File: config.mk
export PLATFORM = asap7
export DESIGN_NAME = muldiv_sequencer_flat
export DESIGN_NICKNAME = d
export VERILOG_FILES = /design/src/rtl/cpu_pkg.sv /design/src/rtl/muldiv_sequencer_if.sv /design/src/rtl/muldiv_step.sv /design/src/rtl/muldiv_sequencer.sv /design/src/flat_wrapper.sv
export SDC_FILE = /design/constraint.sdc
export NUM_CORES = 1
export LEC_CHECK = 0
export BUFFER_PORTS_ARGS = -buffer_cell BUFx2_ASAP7_75t_R
export CORE_ASPECT_RATIO = 1.1
export CORE_MARGIN = 2.5
export CORE_UTILIZATION = 40
export CORNER = TC
export DETAILED_ROUTE_END_ITERATION = 12
export PLACE_DENSITY_LB_ADDON = 0.12
export SETUP_SLACK_MARGIN = 20.0
export SLEW_MARGIN = 0
export SYNTH_ARGS = -nofsm -noshare
export SYNTH_HDL_FRONTEND = slang
export SYNTH_SLANG_ARGS = --single-unit
export TNS_END_PERCENT = 100
File: constraint.sdc
# times in ps, capacitances in fF
create_clock -name clk -period 720 [get_ports clk]
set_input_delay 144 -clock clk [delete_from_list [all_inputs] [get_ports clk]]
set_output_delay 144 -clock clk [all_outputs]
set_load 1 [all_outputs]
File: src/rtl/cpu_pkg.sv
// Shared CPU definitions: ALU_Control encodings and the mul/div sequencer states.
package cpu_pkg;

  localparam logic [3:0] ALU_AND = 4'b0000;
  localparam logic [3:0] ALU_OR  = 4'b0001;
  localparam logic [3:0] ALU_XOR = 4'b0010;
  localparam logic [3:0] ALU_ADD = 4'b0011;
  localparam logic [3:0] ALU_SUB = 4'b0100;
  localparam logic [3:0] ALU_MUL = 4'b0101;
  localparam logic [3:0] ALU_DIV = 4'b0110;
  localparam logic [3:0] ALU_SLT = 4'b0111;
  localparam logic [3:0] ALU_SLL = 4'b1000;
  localparam logic [3:0] ALU_SRL = 4'b1001;

  typedef enum logic [1:0] {
    IDLE = 2'd0,
    MUL  = 2'd1,
    DIV  = 2'd2,
    DONE = 2'd3
  } state_t;

  // True for the ALU_Control codes handled by the multi-cycle unit.
  function automatic logic is_muldiv(input logic [3:0] ctl);
    return (ctl == ALU_MUL) || (ctl == ALU_DIV);
  endfunction

endpackage

File: src/rtl/muldiv_sequencer_if.sv
// Execute-stage <-> mul/div sequencer handshake and result bus.
interface muldiv_sequencer_if #(
  parameter int unsigned N = 32
);
  logic         start;
  logic [3:0]   alu_control;
  logic [N-1:0] op_a;
  logic [N-1:0] op_b;
  logic         stall;
  logic         busy;
  logic         done;
  logic [N-1:0] result;
  logic [N-1:0] remainder;
  logic         div_by_zero;

  modport master (
    output start, alu_control, op_a, op_b,
    input  stall, busy, done, result, remainder, div_by_zero
  );

  modport slave (
    input  start, alu_control, op_a, op_b,
    output stall, busy, done, result, remainder, div_by_zero
  );
endinterface

File: src/rtl/muldiv_step.sv
// One iteration of shift-add multiply or restoring unsigned divide.
// MUL: sh_a = multiplicand, sh_b = multiplier, acc = product.
// DIV: sh_a = dividend, sh_b = divisor (static), acc = quotient, rem = partial remainder.
module muldiv_step #(
  parameter int unsigned N = 32
) (
  input  logic         is_div,
  input  logic [N-1:0] acc,
  input  logic [N:0]   rem,
  input  logic [N-1:0] sh_a,
  input  logic [N-1:0] sh_b,
  output logic [N-1:0] acc_next,
  output logic [N:0]   rem_next,
  output logic [N-1:0] sh_a_next,
  output logic [N-1:0] sh_b_next
);

  logic [N:0] rem_shift;
  logic [N:0] trial;

  // Next-iteration datapath values for the selected operation.
  always_comb begin
    acc_next  = acc;
    rem_next  = rem;
    sh_a_next = sh_a << 1;
    sh_b_next = sh_b;
    rem_shift = '0;
    trial     = '0;
    if (is_div) begin
      rem_shift = {rem[N-1:0], sh_a[N-1]};
      trial     = rem_shift - {1'b0, sh_b};
      if (rem_shift >= {1'b0, sh_b}) begin
        rem_next = trial;
        acc_next = {acc[N-2:0], 1'b1};
      end else begin
        rem_next = rem_shift;
        acc_next = {acc[N-2:0], 1'b0};
      end
    end else begin
      if (sh_b[0]) begin
        acc_next = acc + sh_a;
      end
      sh_b_next = sh_b >> 1;
    end
  end

endmodule

File: src/rtl/muldiv_sequencer.sv
// Multi-cycle MUL/DIV controller: stalls the pipeline for N iterations,
// then presents result/remainder for one cycle with done.
module muldiv_sequencer #(
  parameter int unsigned N = 32
) (
  input  logic              clk,
  input  logic              rst_n,
  muldiv_sequencer_if.slave bus
);
  import cpu_pkg::*;

  localparam int unsigned CW = $clog2(N) + 1;

  state_t        state;
  state_t        state_next;
  logic [CW-1:0] count;
  logic          op_div;
  logic [N-1:0]  acc;
  logic [N:0]    rem;
  logic [N-1:0]  sh_a;
  logic [N-1:0]  sh_b;
  logic [N-1:0]  acc_next;
  logic [N:0]    rem_next;
  logic [N-1:0]  sh_a_next;
  logic [N-1:0]  sh_b_next;
  logic [N-1:0]  result_q;
  logic [N-1:0]  remainder_q;
  logic          dbz_q;

  logic accept;
  logic accept_div;
  logic div_zero;
  logic running;
  logic last;

  assign accept     = (state == IDLE) && bus.start && is_muldiv(bus.alu_control);
  assign accept_div = bus.alu_control == ALU_DIV;
  assign div_zero   = accept && accept_div && (bus.op_b == '0);
  assign running    = (state == MUL) || (state == DIV);
  assign last       = count == CW'(1);

  muldiv_step #(.N(N)) u_step (
    .is_div    (op_div),
    .acc       (acc),
    .rem       (rem),
    .sh_a      (sh_a),
    .sh_b      (sh_b),
    .acc_next  (acc_next),
    .rem_next  (rem_next),
    .sh_a_next (sh_a_next),
    .sh_b_next (sh_b_next)
  );

  // State register.
  always_ff @(posedge clk or negedge rst_n) begin
    if (!rst_n) begin
      state <= IDLE;
    end else begin
      state <= state_next;
    end
  end

  // Next-state logic; divide by zero skips the iteration states.
  always_comb begin
    state_next = state;
    unique case (state)
      IDLE: begin
        if (accept) begin
          if (div_zero) begin
            state_next = DONE;
          end else if (accept_div) begin
            state_next = DIV;
          end else begin
            state_next = MUL;
          end
        end
      end
      MUL:  if (last) state_next = DONE;
      DIV:  if (last) state_next = DONE;
      DONE: state_next = IDLE;
    endcase
  end

  // Operand latch on accept, one iteration per busy cycle.
  always_ff @(posedge clk or negedge rst_n) begin
    if (!rst_n) begin
      count  <= '0;
      op_div <= 1'b0;
      acc    <= '0;
      rem    <= '0;
      sh_a   <= '0;
      sh_b   <= '0;
    end else if (accept) begin
      count  <= CW'(N);
      op_div <= accept_div;
      acc    <= '0;
      rem    <= '0;
      sh_a   <= bus.op_a;
      sh_b   <= bus.op_b;
    end else if (running) begin
      count  <= count - CW'(1);
      acc    <= acc_next;
      rem    <= rem_next;
      sh_a   <= sh_a_next;
      sh_b   <= sh_b_next;
    end
  end

  // Result registers load only on the transition into DONE and hold otherwise.
  // The final iteration's step outputs are captured directly, so no extra cycle is spent.
  always_ff @(posedge clk or negedge rst_n) begin
    if (!rst_n) begin
      result_q    <= '0;
      remainder_q <= '0;
      dbz_q       <= 1'b0;
    end else if (div_zero) begin
      result_q    <= '1;
      remainder_q <= bus.op_a;
      dbz_q       <= 1'b1;
    end else if (running && last) begin
      result_q    <= acc_next;
      remainder_q <= op_div ? rem_next[N-1:0] : '0;
      dbz_q       <= 1'b0;
    end
  end

  assign bus.busy        = running;
  assign bus.done        = state == DONE;
  assign bus.stall       = accept | running;
  assign bus.result      = result_q;
  assign bus.remainder   = remainder_q;
  assign bus.div_by_zero = dbz_q;

endmodule
File: src/flat_wrapper.sv
// flat-port wrapper written by rule: the top's interface ports become plain ports
module muldiv_sequencer_flat import cpu_pkg::*;
#(
  parameter int unsigned N = 32
)
  (clk, rst_n, bus_start, bus_alu_control, bus_op_a, bus_op_b, bus_stall, bus_busy, bus_done, bus_result, bus_remainder, bus_div_by_zero);
  muldiv_sequencer_if #(.N(N)) bus_i ();
  input  logic clk;
  input  logic rst_n;
  input wire logic [$bits(bus_i.start)-1:0] bus_start;
  input wire logic [$bits(bus_i.alu_control)-1:0] bus_alu_control;
  input wire logic [$bits(bus_i.op_a)-1:0] bus_op_a;
  input wire logic [$bits(bus_i.op_b)-1:0] bus_op_b;
  output wire logic [$bits(bus_i.stall)-1:0] bus_stall;
  output wire logic [$bits(bus_i.busy)-1:0] bus_busy;
  output wire logic [$bits(bus_i.done)-1:0] bus_done;
  output wire logic [$bits(bus_i.result)-1:0] bus_result;
  output wire logic [$bits(bus_i.remainder)-1:0] bus_remainder;
  output wire logic [$bits(bus_i.div_by_zero)-1:0] bus_div_by_zero;
  assign bus_i.start = bus_start;
  assign bus_i.alu_control = bus_alu_control;
  assign bus_i.op_a = bus_op_a;
  assign bus_i.op_b = bus_op_b;
  assign bus_stall = bus_i.stall;
  assign bus_busy = bus_i.busy;
  assign bus_done = bus_i.done;
  assign bus_result = bus_i.result;
  assign bus_remainder = bus_i.remainder;
  assign bus_div_by_zero = bus_i.div_by_zero;
  muldiv_sequencer #(.N(N)) u_core (.clk(clk), .rst_n(rst_n), .bus(bus_i));
endmodule
==> results of run 1 <==
## cell usage in the layout (no fill, tap or decap), types with 39 or more instances in the layout
master / count
AND2x2: 152
BUFx2: 139
AOI211x1: 39
DFFASRHQNx1: 202
AO21x1: 188
AO22x1: 79
INVx1: 191
OR3x1: 53
OA21x2: 46
NAND2x1: 49
NOR2x1: 46
XNOR2x2: 101
AND3x1: 64
TIEHIx1: 202
## critical path: stages, from the launching register on
cell         delay (ps)
DFFASRHQNx1          79
XNOR2x2              48
INVx2                35
BUFx3                72
BUFx2                38
## worst min path at each step
stage | startpoint | endpoint
5_1_grt | u_core.bus.result[15] | u_core.bus.result[15]
3_5_place_dp | u_core.bus.result[18] | u_core.bus.result[18]
3_3_place_gp | u_core.bus.result[15] | u_core.bus.result[15]
6_report | u_core.bus.result[18] | u_core.bus.result[18]
2_1_floorplan | u_core.bus.result[12] | u_core.bus.result[12]
4_1_cts | u_core.bus.result[18] | u_core.bus.result[18]
## per-stage QoR
step                      utilization (%)  power, µW
after floorplan                         -       1690
after global placement               43.5       1840
after detailed placement             43.5       1840
after CTS                            44.5       2130
after global routing                 44.5       2200
final                                44.5       2120
## power groups by stage
stage | clock (µW) | sequential [µW] | combinational (µW)
floorplan | 0 | 510 | 1180
global placement | 0 | 612 | 1220
detailed placement | 0 | 613 | 1230
CTS | 288 | 607 | 1230
global route | 299 | 619 | 1290
finish | 285 | 607 | 1230
## final cells by class
class                   instances  area share (%)
inverters                     193            3.29
multi-input cells            1215            54.5
repair buffers                157            4.63
clock inverters                 5           0.356
flip-flops and latches        202            29.7
tie cells                     202            3.43
well taps                     186            2.10
clock buffers                  20            1.97
## per-layer routing
metal / vias to the layer above / track usage, %
M4: 113 / 2.11
M1: 6331 / -
M3: 867 / 18.1
M2: 10000 / 19.0
M6: 0 / 0
M5: 0 / 1.55
M7: - / 0
## flip-flops by register name, summed over array words and instances, names as in the netlist
signal,cells
u_core.bus.div_by_zero,1
u_core.acc,32
u_core.op_div,1
u_core.bus.remainder,32
u_core.sh_a,32
u_core.state,2
u_core.bus.result,32
u_core.sh_b,32
u_core.count,6
u_core.rem,32
## logic make-up (layout without fill, tap and decap cells)
kind of cell    Yosys count  after routing  share of synthesized area, %
xor+xnor                161            161                          11.1
buf+inv                 316            375                          7.76
fa+ha+maj                36             36                          2.07
compound gates          564            564                          29.0
flops                   202            202                          32.5
simple gates            454            454                          17.5
other cells               1            202                        0.0186
==> impl_metrics.tcl, run 1 <==
set metrics [dict create \
    dieHeight_um 30.4 \
    relSlewSlack_pct 21.2 \
    combPwrFrac_pct 57.9 \
    dpl_worst_slack_ps 197 \
    arrival_ps 369 \
    fill_cells 3013 \
    clock_power_share_pct 13.5 \
    hold_viol 0 \
    wl_m2_um 2400 \
    worstMarginPinSlew_ps 252 \
    critPathMaxFanout 44 \
    p_int_uw 1190 \
    highest_layer "M5" \
    critPathCaptureType "output pin" \
    syn_inst 1734 \
    wl_per_cell_um 2.88 \
    dieArea_um2 856 \
    worstSetupStartpointType "register" \
    synthTopCellsByCount "202 x DFFASRHQNx1, 193 x INVx1, 188 x AO21x1, 152 x AND2x2, 107 x BUFx2" \
    initial_utilization_pct 40.7 \
    startpoint "u_core.state[1]" \
    m4_length_um 545 \
    clock_latency_ps 85 \
    peakVddDrop_mv 3.13 \
    antenna_cells 0 \
    holdWs_ps 56.9 \
    yosysTopAreaCell "DFFASRHQNx1" \
    p_sw_share_pct 43.6 \
    grt_pass1_wl_um 9180 \
    power.switching_uw 923 \
    finish.instance_area_um2 258 \
    synth_top_area_share_pct 32.5 \
    num_vias 17300 \
    netlist_area_um2 235 \
    grt_start_max_net_pins 71 \
    post_route_cells_drive_above_1_share_pct 33.7 \
    synthTopCellsByArea "DFFASRHQNx1 33%, AO21x1 7.0%, XNOR2x2 6.9%, AND2x2 5.6%, AO22x1 4.4%" \
    power_density_nw_per_um2 8220 \
    synth_cell_type_count 52 \
    hpwl_um 4820 \
    setup_ws_ps 207 \
    layout.nets 2059 \
    post_drt_via_cell_ratio 7.95 \
    grt_pass1_vias 15200 \
    rrSetupSlack_ps 209 \
    ys_warn_count 1 \
    ctsResizeCount 0 \
    cts.sinks 202 \
    fin_crit_ps 513 \
    ctsHoldBuffers 0 \
    setup_viol 0 \
    port_buffers 138 \
    dr.pass1.iters 7 \
    numCtsBuffers 15 \
    grt_overflow_total 0 \
    cts_tree "done" \
    routed_wl_um 6280 \
    drc 0 \
    clk_path_buf_depth 3 \
    final_cell_count_no_fill 2180 \
    reg2reg_from "u_core.sh_b[0]" \
    holdPathStages 1 \
    required_ps 576 \
    cap_viol_max_count 0 \
    clk_pin_slew_ps 16 \
    yosysMostFrequentCell "DFFASRHQNx1" \
    setup_tns_ps 0 \
    grt_setup_unrepaired "no" \
    area_growth_pct 9.50 \
    critPathKind "register to output pin" \
    endpoint "bus_busy" \
    htreeDepth 1 \
    cts_setup_buffers 0 \
    fp.dieW_um 28.1 \
    syn_avg_cell_area_um2 0.136 \
    period_share_pct 71.3 \
    placed_area_um2 252 \
    gp_congestion 0.592 \
    multi_input_area_um2 141 \
    seq_area_um2 76.6 \
    synth-async-reset-ratio_pct 100 \
    status "complete, no violations" \
    ys_seq_area_share_pct 32.5 \
    row_count 93 \
    r2r_cells 13 \
    drt_iter0_markers 476 \
    hp-class "register to register" \
    ant_nets 0 \
    cts-root-buf "BUFx8" \
    skew_ps 8.65 \
    core_um2 579 \
    final_max_slew_viol_count 0 \
    grt_usage_pct 8.43 \
    synth_top_flop_cell "DFFASRHQNx1" \
    p_seq_share_pct 28.7 \
    io_pins 139 \
    max_freq_mhz 1950 \
    synth-seq-cells 202 \
    power.leakage_uw 0.197 \
    m3_length_um 3170 \
    r2r-end "u_core.rem[30]" \
    dp.cells 2155 \
]
No activity file was read; power rests on OpenSTA's default activity.
==> run 2, diff against run 1 <==
==> constraint.sdc (replaced) <==
# times in ps, capacitances in fF
create_clock -name clk -period 500 [get_ports clk]
set_input_delay 100 -clock clk [delete_from_list [all_inputs] [get_ports clk]]
set_output_delay 100 -clock clk [all_outputs]
set_load 1 [all_outputs]
==> run 2 against run 1 <==
Net effect: sequential share of layout area down 0.30 points; clock power up 41%; wire length up 1.7%; clock skew up 0.25 ps; die area unchanged; sequential power up 36%; final area up 1.0%; worst hold slack worse by 35 ps; combinational power up 52%; sequential cell count unchanged; setup slack worse by 170 ps; power up 46%; highest routed layer is now M7.
==> impl_metrics.tcl, run 2 (same netlist as run 1, synthesis figures left out) <==
set metrics [dict create \
    status "complete, no violations" \
    dr.pass1.iters 4 \
    peakVddDrop_mv 3.11 \
    worstMarginPinSlew_ps 241 \
    antenna_cells 0 \
    cts_setup_buffers 0 \
    placed_area_um2 255 \
    setup_viol 0 \
    p_int_uw 1740 \
    num_vias 17600 \
    core_um2 579 \
    htreeDepth 1 \
    initial_utilization_pct 40.7 \
    clk_pin_slew_ps 17 \
    power.switching_uw 1350 \
    cap_viol_max_count 0 \
    clk_path_buf_depth 3 \
    utilization_pct 45.0 \
    fin_crit_ps 467 \
    layout.nets 2090 \
    finish.instance_area_um2 260 \
    ant_nets 0 \
    row_count 93 \
    setup_tns_ps 0 \
    fp.dieW_um 28.1 \
    dieHeight_um 30.4 \
    power.leakage_uw 0.201 \
    grt_pass1_vias 15700 \
    hold_viol 0 \
    critPathMaxFanout 6 \
    arrival_ps 532 \
    worstSetupStartpointType "register" \
    ctsHoldBuffers 0 \
    drt_iter0_markers 475 \
    grt_pass1_wl_um 9380 \
    skew_ps 8.89 \
    p_seq_share_pct 26.7 \
    fill_cells 3075 \
    drc 0 \
    ctsResizeCount 0 \
    cts.sinks 202 \
    grt_start_max_net_pins 71 \
    post_drt_via_cell_ratio 7.98 \
    hpwl_um 4880 \
    grt_usage_pct 8.61 \
    final_max_slew_viol_count 0 \
    clock_latency_ps 88 \
    power_density_nw_per_um2 11900 \
    routed_wl_um 6390 \
    layout_common_cells "202 x DFFASRHQNx1, 202 x TIEHIx1, 190 x INVx1" \
    required_ps 565 \
    combPwrFrac_pct 60.3 \
    period_share_pct 93.4 \
    port_buffers 138 \
    critPathKind "register to register" \
    io_pins 139 \
    hp-class "input pin to async pin" \
    cts-root-buf "BUFx8" \
    post_route_cells_drive_above_1_share_pct 34.7 \
    cts_tree "done" \
    relSlewSlack_pct 24.6 \
    max_freq_mhz 2140 \
    numCtsBuffers 15 \
    clock_power_share_pct 13.0 \
    critPathCaptureType "register" \
    area_growth_pct 10.6 \
    p_sw_share_pct 43.7 \
    dieArea_um2 856 \
    grt_setup_unrepaired "no" \
    wl_per_cell_um 2.89 \
    grt_overflow_total 0 \
    gp_congestion 0.608 \
]
-- run 2: changes by cell type in the layout (fill, tap and decap cells not counted), moves of 2 or more --
cell,delta
BUFx3,+28
BUFx8,-2
INVx4,+2
INVx5,+2
-- run 2: final timing paths --
kind                       cells past startpoint  slack (ps)                  start               endpoint
max in group asynchronous                      2         286                  rst_n          u_core.rem[4]
max reg2reg                                   12          33          u_core.acc[1]  u_core.bus.result[20]
max                                           12          33          u_core.acc[1]  u_core.bus.result[20]
min                                            1          22                  rst_n  u_core.bus.result[31]
min in group clk                               2          33            bus_op_b[9]         u_core.sh_b[9]
min reg2reg                                    1          58  u_core.bus.result[16]  u_core.bus.result[16]
-- run 2: routing by layer --
metal	track usage, %	vias up	wire length (µm)
M6	0	2	0
M4	2.27	119	603
M2	19.4	10200	2390
M5	1.84	2	198
M3	18.2	948	3200
M7	0	-	2
M1	-	6390	-
-- run 2: through the flow --
| step | hold WS, ps | cells | setup WS [ps] | power [µW] |
|---|---|---|---|---|
| final | 22.1 | 2212 | 33.2 | 3100 |
| after global routing | 20.1 | 2212 | 22.7 | 3220 |
| after detailed placement | 57.8 | 2186 | 38.9 | 2700 |
| after CTS | 26.6 | 2212 | 34.3 | 3100 |
| after global placement | 57.1 | 2186 | 39.5 | 2690 |
| after floorplan | 55.3 | 1935 | 21.6 | 2430 |
-- run 2: area by class of cell --
cell class                 count  area, µm²  area share (%)
inverter                     193       8.49            3.26
sequential                   202       76.6            29.4
tap                          186       5.42            2.08
multi-input combinational   1215        141            54.0
tie                          202       8.84            3.39
clock inverter                 9       1.11           0.426
timing repair buffer         188       14.9            5.74
clock buffer                  17       4.52            1.74
-- run 2: power by group through the flow --
stage          clock [µW]  sequential [µW]  combinational, µW
3_5_place_dp            0              836               1870
3_3_place_gp            0              834               1860
2_1_floorplan           0              734               1700
6_report              402              827               1870
4_1_cts               405              827               1870
5_1_grt               421              841               1960
-- run 2: worst max-delay path, stage by stage (launching register included) --
cell and delay, ps:
DFFASRHQNx1 77, INVx1 26, FAx1 32, MAJx2 39
OA221x2 37, OR4x1 46, AOI21x1 16, OA21x2 29
XNOR2x2 37, OR2x2 23, XNOR2x2 28, AO222x2 43
INVx1 10
